`src/rtl/temporal_select_arbiter.sv`:
```
`default_nettype none
// ============================================================================
//  Module   : temporal_select_arbiter
//  Purpose  : Gamma-cycle scheduler sharing one temporal `select` line among
//             NUM_REQ temporal requesters. A free-running phase counter
//             defines gamma cycles; the earliest-arriving request of each
//             cycle wins, its spike is regenerated on `select`, and the
//             winner's index and arrival phase are reported in binary at the
//             following cycle boundary.
//  Config   : `RR_PRIORITY_EN` -- when defined, ties go round-robin from a
//             priority pointer; otherwise the lowest index wins ties.
//  Ports    : aclk, grst_n (async, active-low), enable, req[NUM_REQ]
//             -> phase, gamma_start, grant, select, result_valid,
//                result_hit, result_id, result_time, busy
//  Revision : 1.0  initial release
// ============================================================================
module temporal_select_arbiter #(
  parameter int GAMMA_CYCLE_WIDTH = 16,
  parameter int PULSE_WIDTH       = 8,
  parameter int NUM_REQ           = 4,
  localparam int PW = $clog2(GAMMA_CYCLE_WIDTH),
  localparam int IW = $clog2(NUM_REQ)
) (
  input  logic               aclk,
  input  logic               grst_n,
  input  logic               enable,
  input  logic [NUM_REQ-1:0] req,
  output logic [PW-1:0]      phase,
  output logic               gamma_start,
  output logic [NUM_REQ-1:0] grant,
  output logic               select,
  output logic               result_valid,
  output logic               result_hit,
  output logic [IW-1:0]      result_id,
  output logic [PW-1:0]      result_time,
  output logic               busy
);

  localparam logic [PW-1:0] c_last_phase = PW'(GAMMA_CYCLE_WIDTH - 1);
  localparam logic [PW-1:0] c_pulse_load = PW'(PULSE_WIDTH - 1);

  typedef enum logic [1:0] {
    S_IDLE = 2'd0,
    S_RUN  = 2'd1,
    S_LAST = 2'd2
  } state_t;

  state_t r_state, w_state_nxt;

  logic [PW-1:0]      r_phase;
  logic [NUM_REQ-1:0] r_grant;
  logic               r_captured;
  logic [IW-1:0]      r_cap_id;
  logic [PW-1:0]      r_cap_time;
  logic               r_pend;
  logic               r_select;
  logic [PW-1:0]      r_cnt;
  logic               r_res_valid;
  logic               r_res_hit;
  logic [IW-1:0]      r_res_id;
  logic [PW-1:0]      r_res_time;

  logic               w_run;
  logic               w_end;
  logic               w_cap;
  logic               w_win_found;
  logic [IW-1:0]      w_win_id;
  logic [IW-1:0]      w_idx;

`ifdef RR_PRIORITY_EN
  logic [IW-1:0]      r_ptr;
  logic [IW:0]        w_sum;
`endif

  assign w_run = (r_state == S_RUN);
  assign w_end = w_run && (r_phase == c_last_phase);
  assign w_cap = w_run && !r_captured && w_win_found;

  // Winner search: scan starting at the pointer (round-robin) or at 0.
  always_comb begin
    w_win_found = 1'b0;
    w_win_id    = '0;
    w_idx       = '0;
`ifdef RR_PRIORITY_EN
    w_sum       = '0;
`endif
    for (int k = 0; k < NUM_REQ; k++) begin
`ifdef RR_PRIORITY_EN
      w_sum = {1'b0, r_ptr} + (IW+1)'(k);
      if (w_sum >= (IW+1)'(NUM_REQ)) begin
        w_sum = w_sum - (IW+1)'(NUM_REQ);
      end
      w_idx = w_sum[IW-1:0];
`else
      w_idx = IW'(k);
`endif
      if (!w_win_found && req[w_idx]) begin
        w_win_found = 1'b1;
        w_win_id    = w_idx;
      end
    end
  end

  always_ff @(posedge aclk or negedge grst_n) begin
    if (!grst_n) begin
      r_state <= S_IDLE;
    end else begin
      r_state <= w_state_nxt;
    end
  end

  always_comb begin
    w_state_nxt = r_state;
    case (r_state)
      S_IDLE:  if (enable) w_state_nxt = S_RUN;
      S_RUN:   if ((r_phase == c_last_phase) && !enable) w_state_nxt = S_LAST;
      S_LAST:  w_state_nxt = S_IDLE;
      default: w_state_nxt = S_IDLE;
    endcase
  end

  always_ff @(posedge aclk or negedge grst_n) begin
    if (!grst_n) begin
      r_phase     <= '0;
      r_grant     <= '0;
      r_captured  <= 1'b0;
      r_cap_id    <= '0;
      r_cap_time  <= '0;
      r_pend      <= 1'b0;
      r_select    <= 1'b0;
      r_cnt       <= '0;
      r_res_valid <= 1'b0;
      r_res_hit   <= 1'b0;
      r_res_id    <= '0;
      r_res_time  <= '0;
`ifdef RR_PRIORITY_EN
      r_ptr       <= '0;
`endif
    end else begin
      r_res_valid <= 1'b0;
      r_phase     <= w_run ? r_phase + 1'b1 : '0;

      // Pulse regeneration: one cycle of arming after capture, then
      // PULSE_WIDTH cycles high.
      if (r_pend) begin
        r_select <= 1'b1;
        r_cnt    <= c_pulse_load;
        r_pend   <= 1'b0;
      end else if (r_select) begin
        if (r_cnt == '0) begin
          r_select <= 1'b0;
        end else begin
          r_cnt <= r_cnt - 1'b1;
        end
      end

      if (w_cap) begin
        r_captured <= 1'b1;
        r_cap_id   <= w_win_id;
        r_cap_time <= r_phase;
        r_grant    <= {{(NUM_REQ-1){1'b0}}, 1'b1} << w_win_id;
        r_pend     <= 1'b1;
`ifdef RR_PRIORITY_EN
        r_ptr      <= (w_win_id == IW'(NUM_REQ - 1)) ? '0 : w_win_id + 1'b1;
`endif
      end

      // Cycle boundary: report (including a capture made in this very last
      // phase), then clear per-cycle state. This overrides the updates
      // above so nothing spills into the next gamma cycle.
      if (w_end) begin
        r_res_valid <= 1'b1;
        r_res_hit   <= r_captured | w_cap;
        r_res_id    <= w_cap ? w_win_id : r_cap_id;
        r_res_time  <= w_cap ? r_phase  : r_cap_time;
        r_captured  <= 1'b0;
        r_cap_id    <= '0;
        r_cap_time  <= '0;
        r_grant     <= '0;
        r_pend      <= 1'b0;
        r_select    <= 1'b0;
      end
    end
  end

  assign phase        = r_phase;
  assign gamma_start  = w_run && (r_phase == '0);
  assign grant        = r_grant;
  assign select       = r_select;
  assign result_valid = r_res_valid;
  assign result_hit   = r_res_hit;
  assign result_id    = r_res_id;
  assign result_time  = r_res_time;
  assign busy         = (r_state != S_IDLE);

endmodule
`default_nettype wire

```
`config.mk`:
```
export PLATFORM = asap7
export DESIGN_NAME = temporal_select_arbiter
export DESIGN_NICKNAME = d
export VERILOG_FILES = /design/src/rtl/temporal_select_arbiter.sv
export SDC_FILE = /design/constraint.sdc
export NUM_CORES = 1
export LEC_CHECK = 0
export BUFFER_PORTS_ARGS = -buffer_cell BUFx2_ASAP7_75t_R
export CORE_MARGIN = 2
export CORE_UTILIZATION = 60
export CORNER = WC
export DETAILED_ROUTE_END_ITERATION = 8
export GPL_ROUTABILITY_DRIVEN = 0
export HOLD_SLACK_MARGIN = 12.0
export PLACE_DENSITY = 0.85
export SLEW_MARGIN = 30
export SYNTH_ARGS = -nofsm -noshare
export SYNTH_HDL_FRONTEND = slang
export SYNTH_SLANG_ARGS = --single-unit
```
`constraint.sdc`:
```
# times in ps, capacitances in fF
create_clock -name aclk -period 1050 [get_ports aclk]
set_input_delay 52.5 -clock aclk [delete_from_list [all_inputs] [get_ports aclk]]
set_output_delay 52.5 -clock aclk [all_outputs]
set_load 1 [all_outputs]
```
* After elaboration in Yosys (flattened, before gate mapping) *
Index checks and enable logic that the tools add are counted.

cells by class
  add/sub/neg operators = 2
  eq/ne operators = 5
  shifts and indexed selects = 1
  muxes and demuxes = 29
  bitwise operators = 1
  reduce and logical (&&, ||, !) cells = 21

operators by type and width
  operator             number
  $mux 4               8
  $mux 1               14
  $mux 2               6
  $logic_and 1x1->1    8
  $logic_not 4->1      2
  $reduce_bool 2->1    3
  $logic_not 1->1      5
  $add 4x1->4 const B  1
  $eq 4x4->1 const B   1
  $ne 2x2->1 const B   2
  $pmux 2 s2           1
  $reduce_and 2->1     2
  $shl 1x2->4 const A  1
  $sub 4x1->4 const B  1
  $eq 2x1->1 const B   1
  $logic_not 2->1      1
  $ne 2x1->1 const B   1
  $or 1x1->1           1

storage, ports and cells
  flip-flop bits (word level) = 31
  input port bits = 7
  output and inout bits = 19
  logic and storage cells = 72

* Depth between registers and ports, before layout *
Gate-level depths: netlist of run 1.

  word-level depth = 13
  depth in mapped cells = 6
  mapped depth without buffers = 4

* Worst setup path before layout of run 1 *
Ideal clock, no wire load.

  path kind = register to register
  start point = register r_phase[0] (netlist: phase[0])
  end point = register r_res_id[0] (netlist: result_id[0])
  library setup time = 34.6 ps
  arrival time = 347.5 ps
  data required time = 1015.4 ps
  path slack = 667.9 ps
  stages on the path, launching flop included = 6
  path buffers = 1
  period minus slack after synthesis = 382.1 ps
  cells stage by stage = DFFASRHQNx1 OR4x1 OR3x1 BUFx6f NAND2x1 OA31x2

on the way
  cells in the longest elaborated chain, start to end = 2

RTL lines
  element                   RTL line  source
  start: declaration        50        logic [PW-1:0] r_phase;
  start signal: assignment  141       r_phase <= w_run ? r_phase + 1'b1 : '0;
  $eq 4x4->1                76        assign w_end = w_run && (r_phase == c_last_phase);
  $logic_and 1x1->1         76
  end signal: assignment    174       r_res_id <= w_cap ? w_win_id : r_cap_id;
  end: declaration          60        logic [IW-1:0] r_res_id;

Every way passes these cells.
A chain may end at the register's enable or synchronous reset.

* Worst setup path after layout of run 1 *
Ends and elaborated chain as after synthesis.

==> results of run 1 <==
-- final cells by class --
class	instances	area [um2]
Clock buffer	8	0.7873
Timing Repair Buffer	33	2.566
Inverter	33	1.473
Tap cell	42	1.225
Multi-Input combinational cell	75	7.377
Sequential cell	31	11.75
Fill cell	165	6.838
Tie cell	31	1.356
-- sequential cells by signal, summed over array words and instances (netlist names) --
signal        flops
grant             4
phase             4
r_cap_time        4
r_cnt             4
result_time       4
r_cap_id          2
r_state           2
result_id         2
r_captured        1
r_pend            1
result_hit        1
result_valid      1
select            1
-- metal layers --
layer / vias to the layer above / part of all wire / global-route usage
M7: - / 0 / 0
M2: 775 / 0.35 / 0.1051
M3: 109 / 0.48 / 0.09330
M4: 18 / 0.13 / 0.02850
M6: 0 / 0 / 0
M1: 557 / - / -
M5: 0 / 0.029 / 0.01822
-- worst max-delay path, delay by kind of cell, from the launching register on --
kind,cells,cell delay (ps)
simple gates,3,184
flops,1,129
buf+inv,1,54
compound gates,1,45
-- metrics by stage --
step	cells	worst slack, ps
floorplan	178	667.9
global placement	237	581.5
detailed placement	242	616.6
CTS	253	610.9
global route	253	599.0
finish	253	610.8
-- logic make-up after synthesis --
| logic type | Yosys count | synth area share |
|---|---|---|
| and+or+nand+nor | 49 | 0.2064 |
| xor gates and xnor gates | 2 | 0.01504 |
| AOI/OAI and AO/OA | 24 | 0.1244 |
| DFF | 31 | 0.5509 |
| buffers and inverters | 41 | 0.1012 |
| other | 1 | 0.002051 |
-- report_power, final --
part	switching (mW)	internal, mW	total (mW)
clock network	0.00864	0.00949	0.0181
registers	0.0101	0.0453	0.0554
logic	0.0267	0.0346	0.0615
total	0.0454	0.0894	0.135
-- timing repair --
action | CTS | global route
hold endpoints to repair | 32 | 0
hold buffers | 3 | 0
setup endpoints to repair | 0 | 0
-- layout by cell type (no fill, tap or decap), types with 2 or more instances in the layout --
master	instances
AND3x1	9
OR3x1	7
AND2x2	5
OR4x1	4
OA211x2	5
BUFx8	2
INVx1	32
NAND2x1	10
OA21x2	13
DFFASRHQNx1	31
BUFx3	3
BUFx2	34
NOR2x1	9
TIEHIx1	31
AO21x1	4
AND4x1	4
-- how the worst min path moves through the flow --
stage,endpoint,depth (start not counted)
global route,grant[3],3
CTS,grant[2],3
detailed placement,r_state[1],2
floorplan,grant[0],0
global placement,r_state[1],2
finish,result_time[3],2
==> flow_summary.yaml, run 1 <==
outcome:
  outcome: "completed"
route:
  ant_nets: 0
  routed_wirelength_um: 381
  first_pass_iters: 4
  drt-wirelength-per-cell_um: 1.506
  wl_m3_um: 184
  num_vias: 1459
  drc: 0
  drt_iter0_markers: 49
  drt-vias-per-instance: 5.767
  m4_length_um: 50
  wirelength_m2_um: 135
cells_and_area:
  drive_above_1_share: 0.3270
  num_antenna_cells: 0
  fin_util: 0.7951
  nets: 217
  syn2layout_area_growth_pct: 24.40
  fin_area_um2: 26.54
floorplanning:
  row_count: 21
  core_um2: 33.37
  die_w_um: 9.962
  fp.dieH_um: 9.962
  initial_utilization: 0.6392
  io_pins: 26
  die_area_um2: 99.24
synthesis:
  yosysTopAreaCellShare: 0.5509
  async_reset_ff_frac: 1.000
  yosys_warnings: 1
  synth.avg_cell_area_um2: 0.1441
  synthCells: 148
  synth.most_common_cell: "INVx1"
  synthesis.area_um2: 21.33
  synth_common_cells: "32 x INVx1, 31 x DFFASRHQNx1, 13 x OA21x2"
  yosysUniqueCellTypes: 22
  synth_top_cells_by_area: "DFFASRHQNx1 55%, INVx1 6.6%, OA21x2 6.2%"
  ys_seq_elements: 31
  synthFlopType: "DFFASRHQNx1"
  synth_top_area_cell: "DFFASRHQNx1"
  synth-seq-area-share: 0.5509
placement:
  dp_hpwl_um: 294
  io_buffer_count: 25
  placed_area_um2: 25.53
clock_tree:
  cts_tree: "done"
  cts_resized: 0
  clk_pin_slew_ps: 43
  numClockSinks: 31
  cts-buffers-inserted: 5
  cts_buffer_depth: 2
  h-tree-depth: 2
  cts-root-buf: "BUFx2"
  post-cts-setup-buffers: 0
  clk_latency_ps: 74
worst_setup_path:
  crit_path_end: "result_id[0]"
  slowest_delay_ps: 129
  required_ps: 1097
  reg2reg_from: "phase[0]"
  crit_path_cell_trace: "OR4x1 -> OR3x1 -> BUFx4f -> NAND2x1 -> OA31x2"
  r2r-end: "result_id[0]"
  end_kind: "flip-flop"
  crit_start: "phase[0]"
  cpMaxStageDelayCell: "DFFASRHQNx1"
  arrival_ps: 486
  path_max_fanout: 9
  r2r_setup_slack_ps: 611
  critical_path_class: "reg -> reg"
  ff2ff_path_depth: 5
  start_kind: "flip-flop"
sta:
  fin_hold_ws_ps: 29.91
  timing.final.crit_share: 0.4183
  tightest_slew_ps: 203.0
  slew_viol_final: 0
  setup_violations: 0
  rsz0062_at_grt: "no"
  layout_min_cycle_time_ps: 439.2
  finalSetupTns_ps: 0
  fin_skew_ps: 6.317
  finalHoldViolCount: 0
  clock.fmax_mhz: 2277
  slew_headroom: 0.3658
global_routing:
  grt_first_pass_wirelength_um: 633
  grt_start_max_net_pins: 32
  grt_overflow: 0
  grt_pass1_vias: 1340
  track_usage: 0.04973
pwr:
  peakVddDrop_uv: 3524
  leakagePower_nw: 239.3
  power_uw: 135.1
  p_per_area_nw_per_um2: 5090
run:
  drv_cap: 0
worst_hold_path:
  hold_class: "in -> async"
No activity file was read; power rests on OpenSTA's default activity.
==> inputs of run 2 (changes only) <==
- CORE_UTILIZATION: 60 -> 56
- PLACE_DENSITY: 0.85 -> 0.8
- clock period: 1050 -> 460 ps (I/O delays scaled with it)
==> flow_summary.yaml, run 2 (same netlist as run 1, synthesis figures left out) <==
outcome:
  outcome: "completed"
worst_setup_path:
  start_kind: "flip-flop"
  cpMaxStageDelayCell: "AND4x1"
  end_kind: "flip-flop"
  ff2ff_path_depth: 5
  slowest_delay_ps: 108
  arrival_ps: 466
  path_max_fanout: 13
  crit_path_cell_trace: "INVx1 -> AND4x1 -> BUFx2 -> OR3x1 -> OA21x2"
  critical_path_class: "reg -> reg"
  required_ps: 504
floorplanning:
  row_count: 22
  fp.dieH_um: 10.17
  die_w_um: 10.17
  core_um2: 36.25
  initial_utilization: 0.5885
  io_pins: 26
  die_area_um2: 103.4
global_routing:
  use_m2: 0.09592
  grt_first_pass_wirelength_um: 624
  grt_start_max_net_pins: 32
  grt_pass1_vias: 1370
  m3_usage: 0.09463
  grt_overflow: 0
  busiest_layer: "M2"
  track_usage: 0.04695
  grt_util_m4: 0.02400
clock_tree:
  h-tree-depth: 2
  cts-buffers-inserted: 5
  cts_buffer_depth: 2
  clk_latency_ps: 72
  clk_pin_slew_ps: 40
  cts_tree: "done"
  post-cts-setup-buffers: 0
  numClockSinks: 31
  cts-root-buf: "BUFx2"
route:
  routed_wirelength_um: 372
  drt-vias-per-instance: 5.335
  drc: 0
  ant_nets: 0
  drt-wirelength-per-cell_um: 1.414
  num_vias: 1403
  drt_iter0_markers: 50
  first_pass_iters: 3
cells_and_area:
  nets: 227
  regArea_um2: 11.75
  fillers: 207
  fin_area_um2: 26.81
  final_common_cell: "BUFx2"
  syn2layout_area_growth_pct: 25.70
  num_antenna_cells: 0
  mostFrequentLayoutCells: "49 x BUFx2, 32 x INVx1, 31 x DFFASRHQNx1, 31 x TIEHIx1, 13 x OA21x2"
  drive_above_1_share: 0.3516
  multi_input_area_um2: 7.377
pwr:
  power_uw: 296.6
  leakagePower_nw: 236.7
  peakVddDrop_uv: 3088
  p_per_area_nw_per_um2: 11060
sta:
  slew_viol_final: 0
  fin_hold_ws_ps: 27.56
  layout_min_cycle_time_ps: 422.3
  clock.fmax_mhz: 2368
  fin_skew_ps: 5.853
  finalSetupTns_ps: 0
  finalHoldViolCount: 0
  timing.final.crit_share: 0.9180
  tightest_slew_ps: 201.2
  rsz0062_at_grt: "no"
  slew_headroom: 0.3713
  setup_violations: 0
placement:
  dp_hpwl_um: 290.9
  io_buffer_count: 25
  placed_area_um2: 25.72
worst_hold_path:
  min_path_cells: 4
  hold_class: "in -> reg"
run:
  drv_cap: 0
==> run 2: changes by cell type in the layout (fill, tap and decap cells not counted), sizes merged <==
cell | before | now
BUF | 41 | 49
==> run 2: layer usage <==
metal | routed length, um | vias to the layer above
M1 | - | 575
M2 | 135 | 745
M3 | 188 | 65
M4 | 38 | 18
M5 | 9 | 0
M6 | 0 | 0
M7 | 0 | -
==> run 2: layout make-up <==
class / instances / area share
Clock buffer: 6 / 0.01631
Inverter: 33 / 0.05492
Multi-Input combinational cell: 75 / 0.2751
Sequential cell: 31 / 0.4383
Tap cell: 44 / 0.04785
Tie cell: 31 / 0.05057
Timing Repair Buffer: 43 / 0.1169
==> run 2: critical path, delay by kind of cell, from the launching register on <==
kind                   cells  cell delay (ps)
flip-flops                 1              100
buffers and inverters      2              115
AND/OR/NAND/NOR            2              145
AO/OA/AOI/OAI              1               32
==> run 2: power breakdown <==
group          switching (mW)  internal (mW)  leakage (nW)
clock network          0.0180         0.0103          5.66
registers              0.0171          0.103          74.4
logic                  0.0670         0.0804           157
total                   0.102          0.194           237
==> run 2: final timing paths <==
| path | slack [ps] | endpoint | startpoint |
|---|---|---|---|
| worst min register to register | 86 | r_cnt[1] | r_pend |
| worst min-delay path | 28 | r_state[0] | enable |
| worst max register to register | 38 | result_time[0] | r_state[0] |
| worst max-delay path | 38 | result_time[0] | r_state[0] |
| min in group asynchronous | 29 | r_cap_time[2] | grst_n |
| max in group asynchronous | 380 | phase[0] | grst_n |
==> run 2: repair_timing <==
| item | CTS | global route |
|---|---|---|
| setup endpoints to repair | 0 | 0 |
| endpoints found under the hold margin | 37 | 0 |
| gates resized for setup | 0 | 0 |
| hold buffers | 9 | 0 |
==> run 2: stage by stage <==
step,utilization,worst slack [ps],std cells
finish,0.7397,37.74,263
global route,0.7397,24.69,263
CTS,0.7397,37.69,263
detailed placement,0.7096,46.12,248
global placement,0.7096,56.51,248
floorplan,-,77.90,178
==> inputs of run 3 (changes only) <==
- CORE_UTILIZATION: 56 -> 40
- PLACE_DENSITY: 0.8 -> unset
==> flow_summary.yaml, run 3 (same netlist as run 1, synthesis figures left out) <==
clock_tree:
  cts_tree: "done"
  clk_pin_slew_ps: 46
  numClockSinks: 31
  h-tree-depth: 2
  cts-root-buf: "BUFx2"
  post-cts-setup-buffers: 0
  cts_buffer_depth: 2
  cts-buffers-inserted: 5
  clk_latency_ps: 75
pwr:
  p_per_area_nw_per_um2: 11210
  peakVddDrop_uv: 2008
  leakagePower_nw: 257.8
global_routing:
  grt_pass1_vias: 1397
  grt_start_max_net_pins: 32
  grt_first_pass_wirelength_um: 642
  grt_overflow: 0
  track_usage: 0.03985
floorplanning:
  core_um2: 50.80
  die_area_um2: 127.7
  io_pins: 26
  die_w_um: 11.30
  fp.dieH_um: 11.30
  row_count: 26
  initial_utilization: 0.4199
sta:
  fin_skew_ps: 6.263
  setup_violations: 0
  fin_hold_ws_ps: 21.73
  slew_headroom: 0.4483
  timing.final.crit_share: 0.9253
  clock.fmax_mhz: 2349
  finalSetupTns_ps: 0
  layout_min_cycle_time_ps: 425.7
  tightest_slew_ps: 176.5
  finalHoldViolCount: 0
  fin_ws_ps: 34.35
  slew_viol_final: 0
  rsz0062_at_grt: "no"
worst_setup_path:
  path_max_fanout: 16
  path_delay_family: "simple AND/OR/NAND/NOR gates"
  cpMaxStageDelayCell: "OR3x1"
  start_kind: "flip-flop"
  arrival_ps: 474
  crit_path_frequent_cell: "BUFx2"
  end_kind: "flip-flop"
  crit_buf_inv: 2
  crit_path_cell_trace: "OR4x1 -> OR3x1 -> BUFx2 -> NOR2x1 -> BUFx2"
  crit_start: "phase[0]"
  reg2reg_from: "phase[0]"
  critical_path_class: "reg -> reg"
  required_ps: 508
  slowest_delay_ps: 107
cells_and_area:
  mostFrequentLayoutCells: "52 x BUFx2, 32 x INVx1, 31 x DFFASRHQNx1, 31 x TIEHIx1, 13 x OA21x2"
  nets: 234
  fillers: 318
  fin_area_um2: 28.10
  final_common_cell: "BUFx2"
  regArea_um2: 11.75
  multi_input_area_um2: 7.377
  drive_above_1_share: 0.3772
  syn2layout_area_growth_pct: 31.71
  num_antenna_cells: 0
route:
  num_vias: 1481
  wl_m3_um: 194
  drt-vias-per-instance: 5.289
  drc: 0
  drt-wirelength-per-cell_um: 1.432
  first_pass_iters: 3
  wirelength_m2_um: 154
  ant_nets: 0
  m4_length_um: 38
  drt_iter0_markers: 51
  routed_wirelength_um: 401
run:
  drv_cap: 0
placement:
  placed_area_um2: 26.11
  dp_hpwl_um: 303.6
  io_buffer_count: 25
  place_ws_ps: 63.56
worst_hold_path:
  hold_class: "in -> reg"
  min-delay-start: "enable"
outcome:
  outcome: "completed"
## run 3: changes by cell type in the layout (fill, tap and decap cells not counted), sizes merged
cell / delta
INV: +1
BUF: +8
## run 3: final timing paths
check	end	slack (ps)	depth (start not counted)
setup / recovery	r_state[1]	34	5
hold / removal	r_state[0]	22	4
setup reg to reg	r_state[1]	34	5
hold reg to reg	r_cnt[1]	85	1
max in group asynchronous	phase[2]	303	7
min in group asynchronous	r_cap_time[1]	33	5
## run 3: cell type report
type,instances,share of cell area
tie cells,31,0.04826
repair buffers,50,0.1354
clock inverters,1,0.002595
multi-input cells,75,0.2626
flip-flops and latches,31,0.4183
clock buffers,7,0.02647
well taps,52,0.05397
inverters,33,0.05241
## run 3: metrics by stage
step,util,cells,total power [mW]
after floorplan,-,178,0.2383
after CTS,0.5445,276,0.3170
final,0.5531,280,0.3149
after global routing,0.5531,280,0.3289
after global placement,0.5141,258,0.2698
after detailed placement,0.5141,258,0.2722
## run 3: layer usage
metal | up-vias | part of all wire | GRT usage
M1 | 591 | - | -
M2 | 811 | 0.38 | 0.08100
M3 | 62 | 0.48 | 0.07792
M4 | 17 | 0.095 | 0.02373
M5 | 0 | 0.035 | 0.01253
M6 | 0 | 0 | 0
M7 | - | 0 | 0
## run 3: timing repair
item                                   4_1_cts  5_1_grt
hold buffers                                10        2
endpoints found under the hold margin       37        9
gates resized for setup                      0        0
## run 3: report_power, final
part	internal [mW]	leakage (nW)	switching, mW
Sequential	0.103	74.4	0.0169
Combinational	0.0827	170	0.0681
Clock	0.0222	13.3	0.0215
## run 3: worst register-to-register path, stage by stage (launching register included)
cell	delay (ps)
DFFASRHQNx1	101
OR4x1	75
OR3x1	107
BUFx2	70
NOR2x1	19
BUFx2	28
